File: src/rtl/fetch_pc_gen_pkg.sv
// Shared definitions for the IF-stage next-PC generator: group geometry,
// checkpoint width, reset vector and the delay-slot tracking states.
package fetch_pc_gen_pkg;

    localparam int          SINGLE_WORD  = 32;           // one instruction word
    localparam int          SLOTS        = 4;            // words per fetch group
    localparam int          GHT_CKPT_W   = 36;           // dest[31:2], ghr, counter
    localparam logic [31:0] RESET_PC_DEF = 32'hBFC00000;

    // NORMAL: free to follow predictions. WAIT_DS: the previous group ended
    // on a taken branch in slot 3, so this group only carries its delay slot.
    typedef enum logic {
        NORMAL  = 1'b0,
        WAIT_DS = 1'b1
    } fetch_state_e;

    // Address of the next sequential fetch group (wraps silently at the top).
    function automatic logic [SINGLE_WORD-1:0] next_group(input logic [SINGLE_WORD-1:0] pc);
        return {pc[SINGLE_WORD-1:4] + 28'd1, 4'b0000};
    endfunction

endpackage

File: src/rtl/fetch_pc_gen_if.sv
// Fetch-side bus of the PC generator: request handshake, prediction lookup,
// backend redirect and the registered fetch-group descriptor.
interface fetch_pc_gen_if
    import fetch_pc_gen_pkg::*;
#(
    parameter int CKPT_W = GHT_CKPT_W
);
    logic                          inst_req_o;
    logic                          inst_index_ok_i;
    logic [SINGLE_WORD-1:0]        pcr_vaddr_o;
    logic [SLOTS-1:0]              pred_take_i;
    logic [SLOTS*SINGLE_WORD-1:0]  pred_dest_i;
    logic [SLOTS*CKPT_W-1:0]       pred_ckpt_i;
    logic                          redirect_i;
    logic [SINGLE_WORD-1:0]        redirect_vaddr_i;
    logic                          grp_valid_o;
    logic [SINGLE_WORD-1:0]        grp_vaddr_o;
    logic [SLOTS-1:0]              grp_mask_o;
    logic                          grp_take_o;
    logic [1:0]                    grp_take_slot_o;
    logic [CKPT_W-1:0]             grp_ckpt_o;

    // PC generator side
    modport master (
        output inst_req_o, pcr_vaddr_o,
               grp_valid_o, grp_vaddr_o, grp_mask_o, grp_take_o, grp_take_slot_o, grp_ckpt_o,
        input  inst_index_ok_i, pred_take_i, pred_dest_i, pred_ckpt_i,
               redirect_i, redirect_vaddr_i
    );

    // Environment side (cache, predictors, backend, next IF stage)
    modport slave (
        input  inst_req_o, pcr_vaddr_o,
               grp_valid_o, grp_vaddr_o, grp_mask_o, grp_take_o, grp_take_slot_o, grp_ckpt_o,
        output inst_index_ok_i, pred_take_i, pred_dest_i, pred_ckpt_i,
               redirect_i, redirect_vaddr_i
    );
endinterface

File: src/rtl/fetch_pc_gen_pred_slot_select.sv
// Combinational slot picker: from the group start slot, per-slot taken
// predictions and the delay-slot state, find the first predicted-taken
// valid slot and the mask of slots the group actually executes.
module fetch_pc_gen_pred_slot_select
    import fetch_pc_gen_pkg::*;
(
    input  logic [1:0]       start_slot_i,
    input  logic [SLOTS-1:0] take_i,
    input  logic             wait_ds_i,
    output logic [1:0]       slot_o,
    output logic             found_o,
    output logic [SLOTS-1:0] mask_o
);
    logic [SLOTS-1:0] valid;
    logic [SLOTS-1:0] hit;

    generate
        for (genvar gi = 0; gi < SLOTS; gi++) begin : g_slot
            localparam logic [2:0] SLOT_IDX = 3'(gi);
            // Slots before the entry point are not part of this fetch; in
            // WAIT_DS only the delay slot itself is.
            assign valid[gi] = (SLOT_IDX >= {1'b0, start_slot_i}) &&
                               (!wait_ds_i || SLOT_IDX == {1'b0, start_slot_i});
            // Predictions are ignored while fetching a lone delay slot.
            assign hit[gi]   = valid[gi] && take_i[gi] && !wait_ds_i;
            // A taken branch keeps its delay slot (slot j+1) and drops the rest.
            assign mask_o[gi] = valid[gi] &&
                                (!found_o || SLOT_IDX <= ({1'b0, slot_o} + 3'd1));
        end
    endgenerate

    // Priority pick of the lowest hitting slot.
    always_comb begin
        found_o = 1'b0;
        slot_o  = 2'd0;
        for (int i = SLOTS - 1; i >= 0; i--) begin
            if (hit[i]) begin
                found_o = 1'b1;
                slot_o  = 2'(i);
            end
        end
    end
endmodule

File: src/rtl/fetch_pc_gen.sv
// IF-stage next-PC generator: holds the PCR, issues the fetch request,
// follows branch predictions (tracking a slot-3 branch whose delay slot lies
// in the next group) and registers the accepted fetch-group descriptor.
module fetch_pc_gen
    import fetch_pc_gen_pkg::*;
#(
    parameter logic [31:0] RESET_PC = RESET_PC_DEF,
    parameter int          CKPT_W   = GHT_CKPT_W
)(
    input  logic           clk,
    input  logic           rst,
    fetch_pc_gen_if.master bus
);
    fetch_state_e           state_q, state_d;
    logic [SINGLE_WORD-1:0] pcr_q, pcr_d;
    logic [SINGLE_WORD-1:0] pending_q, pending_d;
    logic                   req_en_q, req_en_d;
    logic                   grp_valid_q, grp_valid_d;
    logic [SINGLE_WORD-1:0] grp_vaddr_q, grp_vaddr_d;
    logic [SLOTS-1:0]       grp_mask_q, grp_mask_d;
    logic                   grp_take_q, grp_take_d;
    logic [1:0]             grp_slot_q, grp_slot_d;
    logic [CKPT_W-1:0]      grp_ckpt_q, grp_ckpt_d;

    logic [1:0]             sel_slot;
    logic                   sel_found;
    logic [SLOTS-1:0]       sel_mask;
    logic                   handshake;

    fetch_pc_gen_pred_slot_select u_sel (
        .start_slot_i (pcr_q[3:2]),
        .take_i       (bus.pred_take_i),
        .wait_ds_i    (state_q == WAIT_DS),
        .slot_o       (sel_slot),
        .found_o      (sel_found),
        .mask_o       (sel_mask)
    );

    // The request is suppressed for the first cycle out of reset and
    // whenever the backend is redirecting.
    assign bus.inst_req_o      = req_en_q && !rst && !bus.redirect_i;
    assign handshake           = bus.inst_req_o && bus.inst_index_ok_i;
    assign bus.pcr_vaddr_o     = pcr_q;
    assign bus.grp_valid_o     = grp_valid_q;
    assign bus.grp_vaddr_o     = grp_vaddr_q;
    assign bus.grp_mask_o      = grp_mask_q;
    assign bus.grp_take_o      = grp_take_q;
    assign bus.grp_take_slot_o = grp_slot_q;
    assign bus.grp_ckpt_o      = grp_ckpt_q;

    // Next-PC selection: redirect, stall, delay-slot group, taken branch, sequential.
    always_comb begin
        state_d     = state_q;
        pcr_d       = pcr_q;
        pending_d   = pending_q;
        req_en_d    = 1'b1;
        grp_valid_d = 1'b0;
        grp_vaddr_d = '0;
        grp_mask_d  = '0;
        grp_take_d  = 1'b0;
        grp_slot_d  = 2'd0;
        grp_ckpt_d  = '0;

        if (bus.redirect_i) begin
            pcr_d     = bus.redirect_vaddr_i;
            state_d   = NORMAL;
            pending_d = '0;
        end else if (handshake) begin
            grp_valid_d = 1'b1;
            grp_vaddr_d = pcr_q;
            grp_mask_d  = sel_mask;
            if (state_q == WAIT_DS) begin
                pcr_d     = pending_q;
                pending_d = '0;
                state_d   = NORMAL;
            end else if (sel_found) begin
                grp_take_d = 1'b1;
                grp_slot_d = sel_slot;
                grp_ckpt_d = bus.pred_ckpt_i[CKPT_W*int'(sel_slot) +: CKPT_W];
                if (sel_slot == 2'd3) begin
                    // Delay slot sits in the next group; park the target.
                    pcr_d     = next_group(pcr_q);
                    pending_d = bus.pred_dest_i[SINGLE_WORD*3 +: SINGLE_WORD];
                    state_d   = WAIT_DS;
                end else begin
                    pcr_d = bus.pred_dest_i[SINGLE_WORD*int'(sel_slot) +: SINGLE_WORD];
                end
            end else begin
                pcr_d = next_group(pcr_q);
            end
        end
    end

    // State, PCR and descriptor registers.
    always_ff @(posedge clk) begin
        if (rst) begin
            state_q     <= NORMAL;
            pcr_q       <= RESET_PC;
            pending_q   <= '0;
            req_en_q    <= 1'b0;
            grp_valid_q <= 1'b0;
            grp_vaddr_q <= '0;
            grp_mask_q  <= '0;
            grp_take_q  <= 1'b0;
            grp_slot_q  <= 2'd0;
            grp_ckpt_q  <= '0;
        end else begin
            state_q     <= state_d;
            pcr_q       <= pcr_d;
            pending_q   <= pending_d;
            req_en_q    <= req_en_d;
            grp_valid_q <= grp_valid_d;
            grp_vaddr_q <= grp_vaddr_d;
            grp_mask_q  <= grp_mask_d;
            grp_take_q  <= grp_take_d;
            grp_slot_q  <= grp_slot_d;
            grp_ckpt_q  <= grp_ckpt_d;
        end
    end
endmodule

File: src/flat_wrapper.sv
// flat-port wrapper written by rule: the top's interface ports become plain ports
module fetch_pc_gen_flat import fetch_pc_gen_pkg::*;
#(
    parameter logic [31:0] RESET_PC = RESET_PC_DEF,
    parameter int          CKPT_W   = GHT_CKPT_W
)
  (clk, rst, bus_inst_req_o, bus_pcr_vaddr_o, bus_grp_valid_o, bus_grp_vaddr_o, bus_grp_mask_o, bus_grp_take_o, bus_grp_take_slot_o, bus_grp_ckpt_o, bus_inst_index_ok_i, bus_pred_take_i, bus_pred_dest_i, bus_pred_ckpt_i, bus_redirect_i, bus_redirect_vaddr_i);
  fetch_pc_gen_if #(.CKPT_W(CKPT_W)) bus_i ();
  input  logic clk;
  input  logic rst;
  output wire logic [$bits(bus_i.inst_req_o)-1:0] bus_inst_req_o;
  output wire logic [$bits(bus_i.pcr_vaddr_o)-1:0] bus_pcr_vaddr_o;
  output wire logic [$bits(bus_i.grp_valid_o)-1:0] bus_grp_valid_o;
  output wire logic [$bits(bus_i.grp_vaddr_o)-1:0] bus_grp_vaddr_o;
  output wire logic [$bits(bus_i.grp_mask_o)-1:0] bus_grp_mask_o;
  output wire logic [$bits(bus_i.grp_take_o)-1:0] bus_grp_take_o;
  output wire logic [$bits(bus_i.grp_take_slot_o)-1:0] bus_grp_take_slot_o;
  output wire logic [$bits(bus_i.grp_ckpt_o)-1:0] bus_grp_ckpt_o;
  input wire logic [$bits(bus_i.inst_index_ok_i)-1:0] bus_inst_index_ok_i;
  input wire logic [$bits(bus_i.pred_take_i)-1:0] bus_pred_take_i;
  input wire logic [$bits(bus_i.pred_dest_i)-1:0] bus_pred_dest_i;
  input wire logic [$bits(bus_i.pred_ckpt_i)-1:0] bus_pred_ckpt_i;
  input wire logic [$bits(bus_i.redirect_i)-1:0] bus_redirect_i;
  input wire logic [$bits(bus_i.redirect_vaddr_i)-1:0] bus_redirect_vaddr_i;
  assign bus_inst_req_o = bus_i.inst_req_o;
  assign bus_pcr_vaddr_o = bus_i.pcr_vaddr_o;
  assign bus_grp_valid_o = bus_i.grp_valid_o;
  assign bus_grp_vaddr_o = bus_i.grp_vaddr_o;
  assign bus_grp_mask_o = bus_i.grp_mask_o;
  assign bus_grp_take_o = bus_i.grp_take_o;
  assign bus_grp_take_slot_o = bus_i.grp_take_slot_o;
  assign bus_grp_ckpt_o = bus_i.grp_ckpt_o;
  assign bus_i.inst_index_ok_i = bus_inst_index_ok_i;
  assign bus_i.pred_take_i = bus_pred_take_i;
  assign bus_i.pred_dest_i = bus_pred_dest_i;
  assign bus_i.pred_ckpt_i = bus_pred_ckpt_i;
  assign bus_i.redirect_i = bus_redirect_i;
  assign bus_i.redirect_vaddr_i = bus_redirect_vaddr_i;
  fetch_pc_gen #(.RESET_PC(RESET_PC), .CKPT_W(CKPT_W)) u_core (.clk(clk), .rst(rst), .bus(bus_i));
endmodule
File: config.mk
export PLATFORM = ihp-sg13g2
export DESIGN_NAME = fetch_pc_gen_flat
export DESIGN_NICKNAME = d
export VERILOG_FILES = /design/src/rtl/fetch_pc_gen_pkg.sv /design/src/rtl/fetch_pc_gen_if.sv /design/src/rtl/fetch_pc_gen_pred_slot_select.sv /design/src/rtl/fetch_pc_gen.sv /design/src/flat_wrapper.sv
export SDC_FILE = /design/constraint.sdc
export NUM_CORES = 1
export LEC_CHECK = 0
export BUFFER_PORTS_ARGS = -buffer_cell sg13g2_buf_2
export CORE_MARGIN = 20
export CORE_UTILIZATION = 55
export CTS_BUF_LIST = sg13g2_buf_4
export DETAILED_ROUTE_END_ITERATION = 7
export HOLD_SLACK_MARGIN = 0.05
export PLACE_DENSITY = 0.95
export REMOVE_ABC_BUFFERS = 1
export SYNTH_ARGS = -nofsm -noshare
export SYNTH_HDL_FRONTEND = slang
export SYNTH_SLANG_ARGS = --single-unit
File: constraint.sdc
create_clock -name clk -period 2.7 [get_ports clk]
set_input_delay 0.27 -clock clk [delete_from_list [all_inputs] [get_ports clk]]
set_output_delay 0.27 -clock clk [all_outputs]
set_load 0.01 [all_outputs]
==> metrics.txt <==
# TYPE chip_impl_metric gauge
chip_impl_metric{name="dieArea",unit="µm²"} 44130
chip_impl_metric{name="synth_compound_gate_area_share",unit="%"} 14.11
chip_impl_metric{name="timing.final.max_slew_violations",unit=""} 0
chip_impl_metric{name="ir_worst_vdd",unit="V"} 0.003812
chip_impl_info{name="synthTopCellsByArea",value="dfrbpq_1, mux4_1, a21oi_1"} 1
chip_impl_info{name="clock_tree_from_tritoncts",value="done"} 1
chip_impl_metric{name="worst_path_fanout_max",unit=""} 8
chip_impl_metric{name="share_seq_of_total_power",unit="%"} 57.6
chip_impl_metric{name="final_net_count",unit=""} 1884
chip_impl_metric{name="share_comb_of_total_power",unit="%"} 17.6
chip_impl_metric{name="min_period",unit="ps"} 2206
chip_impl_metric{name="drive_above_1_share",unit="%"} 30.81
chip_impl_info{name="main_combinational_cell_family_by_area_after_synthesis",value="simple AND/OR/NAND/NOR gates"} 1
chip_impl_metric{name="floorplan.core_area",unit="µm²"} 28260
chip_impl_metric{name="ctsResizeCount",unit=""} 0
chip_impl_info{name="busiest_metal_layer_after_global_routing",value="Metal2"} 1
chip_impl_info{name="clockRootBuffer",value="buf_4"} 1
chip_impl_metric{name="initial_standard_cell_utilization_of_the_core",unit="%"} 56.30
chip_impl_metric{name="antenna_found_initial",unit=""} 0
chip_impl_info{name="crit-reg2reg-launch",value="u_core.bus.pcr_vaddr_o[2]"} 1
chip_impl_metric{name="synth_sequential_area_ratio",unit="%"} 43.72
chip_impl_metric{name="synthesis.yosys.warnings",unit=""} 1
chip_impl_info{name="ys_dominant_reg_cell",value="dfrbpq_1"} 1
chip_impl_metric{name="grt_util_metal2",unit="%"} 40.32
chip_impl_metric{name="maxSlewHeadroom",unit="%"} 73.65
chip_impl_info{name="timing.hold.worst.start",value="bus_pred_dest_i[120]"} 1
chip_impl_metric{name="regToRegSetupSlack",unit="ps"} 490
chip_impl_info{name="critical_path.reg2reg.endpoint",value="u_core.bus.pcr_vaddr_o[20]"} 1
chip_impl_metric{name="crit_share_post_route",unit="%"} 81.71
chip_impl_metric{name="rows",unit=""} 44
chip_impl_metric{name="cts_max_path_buffers",unit=""} 3
chip_impl_metric{name="routed_via_density",unit=""} 6.194
chip_impl_metric{name="power_switching",unit="mW"} 1.072
chip_impl_metric{name="cts.sinks",unit=""} 142
chip_impl_metric{name="tapcell.inserted",unit=""} 0
chip_impl_metric{name="drv_fanout",unit=""} 1
chip_impl_metric{name="synthDominantCellAreaShare",unit="%"} 43.72
chip_impl_info{name="timing.critical_path.to_type",value="flip-flop"} 1
chip_impl_metric{name="gp_congestion",unit=""} 0.6092
chip_impl_metric{name="postSynthCellCount",unit=""} 920
chip_impl_info{name="mostFrequentLayoutCells",value="buf_2, dfrbpq_1, tiehi"} 1
chip_impl_metric{name="setup-violations-final",unit=""} 0
chip_impl_metric{name="data_arrival_critical_path",unit="ps"} 2440
chip_impl_metric{name="wl",unit="µm"} 54220
chip_impl_metric{name="grt_start_max_net_pins",unit=""} 17
chip_impl_metric{name="post_placement_cell_count",unit=""} 1490
chip_impl_metric{name="grt_use_metal4",unit="%"} 2.005
chip_impl_metric{name="grt_first_pass_wirelength",unit="µm"} 76620
chip_impl_metric{name="clockPowerShare",unit="%"} 24.8
chip_impl_metric{name="critical_path_required",unit="ps"} 2940
chip_impl_info{name="failing_checks",value="max-fanout violations"} 1
chip_impl_metric{name="cap_violations",unit=""} 0
chip_impl_metric{name="min_path_cells",unit=""} 3
chip_impl_metric{name="post_synth_mux_area_share",unit="%"} 10.90
chip_impl_info{name="outcome",value="complete, but fails checks"} 1
chip_impl_metric{name="p_int",unit="mW"} 4.045
chip_impl_metric{name="worst_setup_hold_path_clk_slew",unit="ps"} 40
chip_impl_info{name="crit_type",value="reg -> reg"} 1
chip_impl_metric{name="routed-via-count",unit=""} 9812
chip_impl_info{name="hold_class",value="in -> reg"} 1
chip_impl_metric{name="htree_levels",unit=""} 5
chip_impl_metric{name="latest_clock_arrival_within_the_worst_skew_pair",unit="ps"} 390
chip_impl_metric{name="track_usage",unit="%"} 15.69
chip_impl_metric{name="ys_ff_latch",unit=""} 142
chip_impl_metric{name="hpwl_detailed",unit="µm"} 44680
chip_impl_metric{name="cts_post_setup_buffers_inserted",unit=""} 0
chip_impl_metric{name="final.setup.tns",unit="ps"} 0
chip_impl_metric{name="number_of_global_route_vias_before_repair",unit=""} 9511
chip_impl_metric{name="die_w",unit="µm"} 210.1
chip_impl_info{name="crit_path_start_kind",value="flip-flop"} 1
chip_impl_metric{name="synthesized_cell_area",unit="µm²"} 15910
chip_impl_metric{name="drt-wirelength-per-cell",unit="µm"} 34.23
chip_impl_metric{name="clock.fmax",unit="MHz"} 453.3
chip_impl_metric{name="stdcell_count",unit=""} 1584
chip_impl_metric{name="synth.distinct_cells",unit=""} 41
chip_impl_metric{name="swShare",unit="%"} 20.95
chip_impl_info{name="timing.hold.worst_endpoint",value="u_core.pending_q[24]"} 1
chip_impl_metric{name="cts_buffers",unit=""} 49
chip_impl_metric{name="power.total",unit="mW"} 5.117
chip_impl_metric{name="post-place-ws",unit="ps"} 561.7
chip_impl_metric{name="signed_area_change_from_the_synthesized_netlist_to_the_final_layout",unit="%"} 35.29
chip_impl_metric{name="detailedRoute.firstIterationViolations",unit=""} 872
chip_impl_metric{name="tightestPinTransition",unit="ps"} 660.7
chip_impl_metric{name="antenna_violating_nets_post_route",unit=""} 0
chip_impl_metric{name="clock_skew",unit="ps"} 16.24
chip_impl_metric{name="synth_xor_area_share",unit="%"} 2.007
chip_impl_metric{name="die_h",unit="µm"} 210.1
chip_impl_metric{name="grt_total_ovfl",unit=""} 0
chip_impl_info{name="synth_top_area_cell",value="dfrbpq_1"} 1
chip_impl_metric{name="simple_gate_share_of_the_synthesized_area",unit="%"} 20.00
chip_impl_metric{name="power.static_leakage",unit="nW"} 569.7
chip_impl_metric{name="top_level_ports",unit=""} 421
chip_impl_metric{name="antenna_fix_cells",unit=""} 0
chip_impl_info{name="grt_setup_unrepaired",value="no"} 1
chip_impl_metric{name="final.setup.worst_slack",unit="ps"} 493.7
chip_impl_metric{name="reg2regPathDepth",unit=""} 9
chip_impl_metric{name="syn_avg_cell_area",unit="µm²"} 17.29
chip_impl_metric{name="metal3_track_demand_over_resource",unit="%"} 22.61
chip_impl_metric{name="timing_hold_violations_final",unit=""} 0
chip_impl_info{name="layout.cells.most_common",value="buf_2"} 1
chip_impl_metric{name="post-route-drc-count",unit=""} 0
chip_impl_metric{name="first_pass_iters",unit=""} 5
chip_impl_metric{name="buffer_ports.inserted",unit=""} 420
chip_impl_metric{name="filler_cell_count",unit=""} 1235
chip_impl_metric{name="power.density_cell_area",unit="nW/µm²"} 237.7
-- registers in the layout (all words and copies together), names as in the netlist --
register,count
u_core.bus.grp_ckpt_o,36
u_core.bus.grp_mask_o,4
u_core.bus.grp_vaddr_o,32
u_core.bus.grp_take_slot_o,2
u_core.bus.grp_valid_o,1
u_core.state_q,1
u_core.req_en_q,1
u_core.pending_q,32
u_core.bus.pcr_vaddr_o,32
u_core.bus.grp_take_o,1
-- cell families (layout without fill, tap and decap cells) --
group	Yosys count	after routing
compound gates	219	219
xor+xnor	22	22
simple gates	354	354
other cells	1	142
mux	56	56
buf+inv	126	649
flops	142	142
-- cell usage after synthesis (2+ instances only) --
| library cell | instances |
|---|---|
| xnor2_1 | 12 |
| nor3_2 | 3 |
| inv_2 | 2 |
| buf_16 | 5 |
| buf_2 | 22 |
| nor3_1 | 13 |
| nand3b_1 | 7 |
| nor4_2 | 2 |
| and3_1 | 8 |
| dfrbpq_1 | 142 |
| mux2_1 | 20 |
| and2_1 | 74 |
| nor4_1 | 8 |
| nand2_1 | 79 |
| buf_8 | 15 |
| nor2b_1 | 14 |
| a21oi_1 | 87 |
| buf_4 | 18 |
| or2_1 | 11 |
| o21ai_1 | 64 |
| a21o_1 | 17 |
| nand4_1 | 3 |
| mux4_1 | 36 |
| nand3_1 | 63 |
| a22oi_1 | 22 |
| nor2_1 | 36 |
| xor2_1 | 10 |
| a221oi_1 | 28 |
| inv_1 | 33 |
| nand2b_1 | 19 |
| nor2_2 | 2 |
| and4_1 | 7 |
| buf_1 | 30 |
-- how the worst max path moves through the flow --
| stage | from | cells past startpoint | end | slack, ps |
|---|---|---|---|---|
| after floorplan | u_core.bus.pcr_vaddr_o[2] | 6 | u_core.pending_q[0] | -910 |
| after global placement | bus_pred_take_i[0] | 9 | u_core.bus.pcr_vaddr_o[20] | 640 |
| after detailed placement | bus_pred_take_i[0] | 9 | u_core.bus.pcr_vaddr_o[20] | 560 |
| after CTS | u_core.bus.pcr_vaddr_o[2] | 8 | u_core.bus.grp_ckpt_o[35] | 550 |
| after global routing | u_core.bus.pcr_vaddr_o[2] | 9 | u_core.pending_q[8] | 380 |
| final | u_core.bus.pcr_vaddr_o[2] | 9 | u_core.bus.pcr_vaddr_o[20] | 490 |
-- final cells by class --
class	instances	area, µm²	area share (%)
repair buffers	550	5064	23.52
inverters	36	205.0	0.9525
tie cells	142	1031	4.788
multi-input cells	651	7483	34.76
clock inverters	14	76.20	0.3540
clock buffers	49	711.2	3.304
flip-flops and latches	142	6956	32.32
-- worst max-delay path: stages (launching register included) --
cell,delay (ps)
dfrbpq_1,200
buf_1,130
nor2b_1,150
a221oi_1,240
a221oi_1,600
buf_1,340
buf_1,150
nand2b_1,60
o21ai_1,60
a221oi_1,120
-- power by group through the flow --
stage	Clock (mW)	Sequential [mW]	Combinational, mW
after floorplan	0	2.98	0.484
after global placement	0	2.98	0.815
after detailed placement	0	2.98	0.843
after CTS	1.26	2.95	0.872
after global routing	1.37	2.95	0.957
final	1.27	2.95	0.899
-- what timing repair did --
action | CTS | global route
hold endpoints to repair | 27 | 4
hold buffers | 27 | 4
setup endpoints to repair | 0 | 0
-- through the flow --
stage          hold slack, ps  area, µm²  util [%]
2_1_floorplan           279.7      15670         -
3_3_place_gp            277.6      20230     71.59
3_5_place_dp            285.4      20230     71.59
4_1_cts                 51.57      21460     75.94
5_1_grt                 51.87      21530     76.17
6_report                88.24      21530     76.17
-- layer usage --
metal | wire (µm) | vias up
Metal5 | 207 | -
Metal4 | 5026 | 28
Metal3 | 21690 | 668
Metal2 | 27290 | 4542
Metal1 | - | 4574
Power figures use the tool's default switching activity.
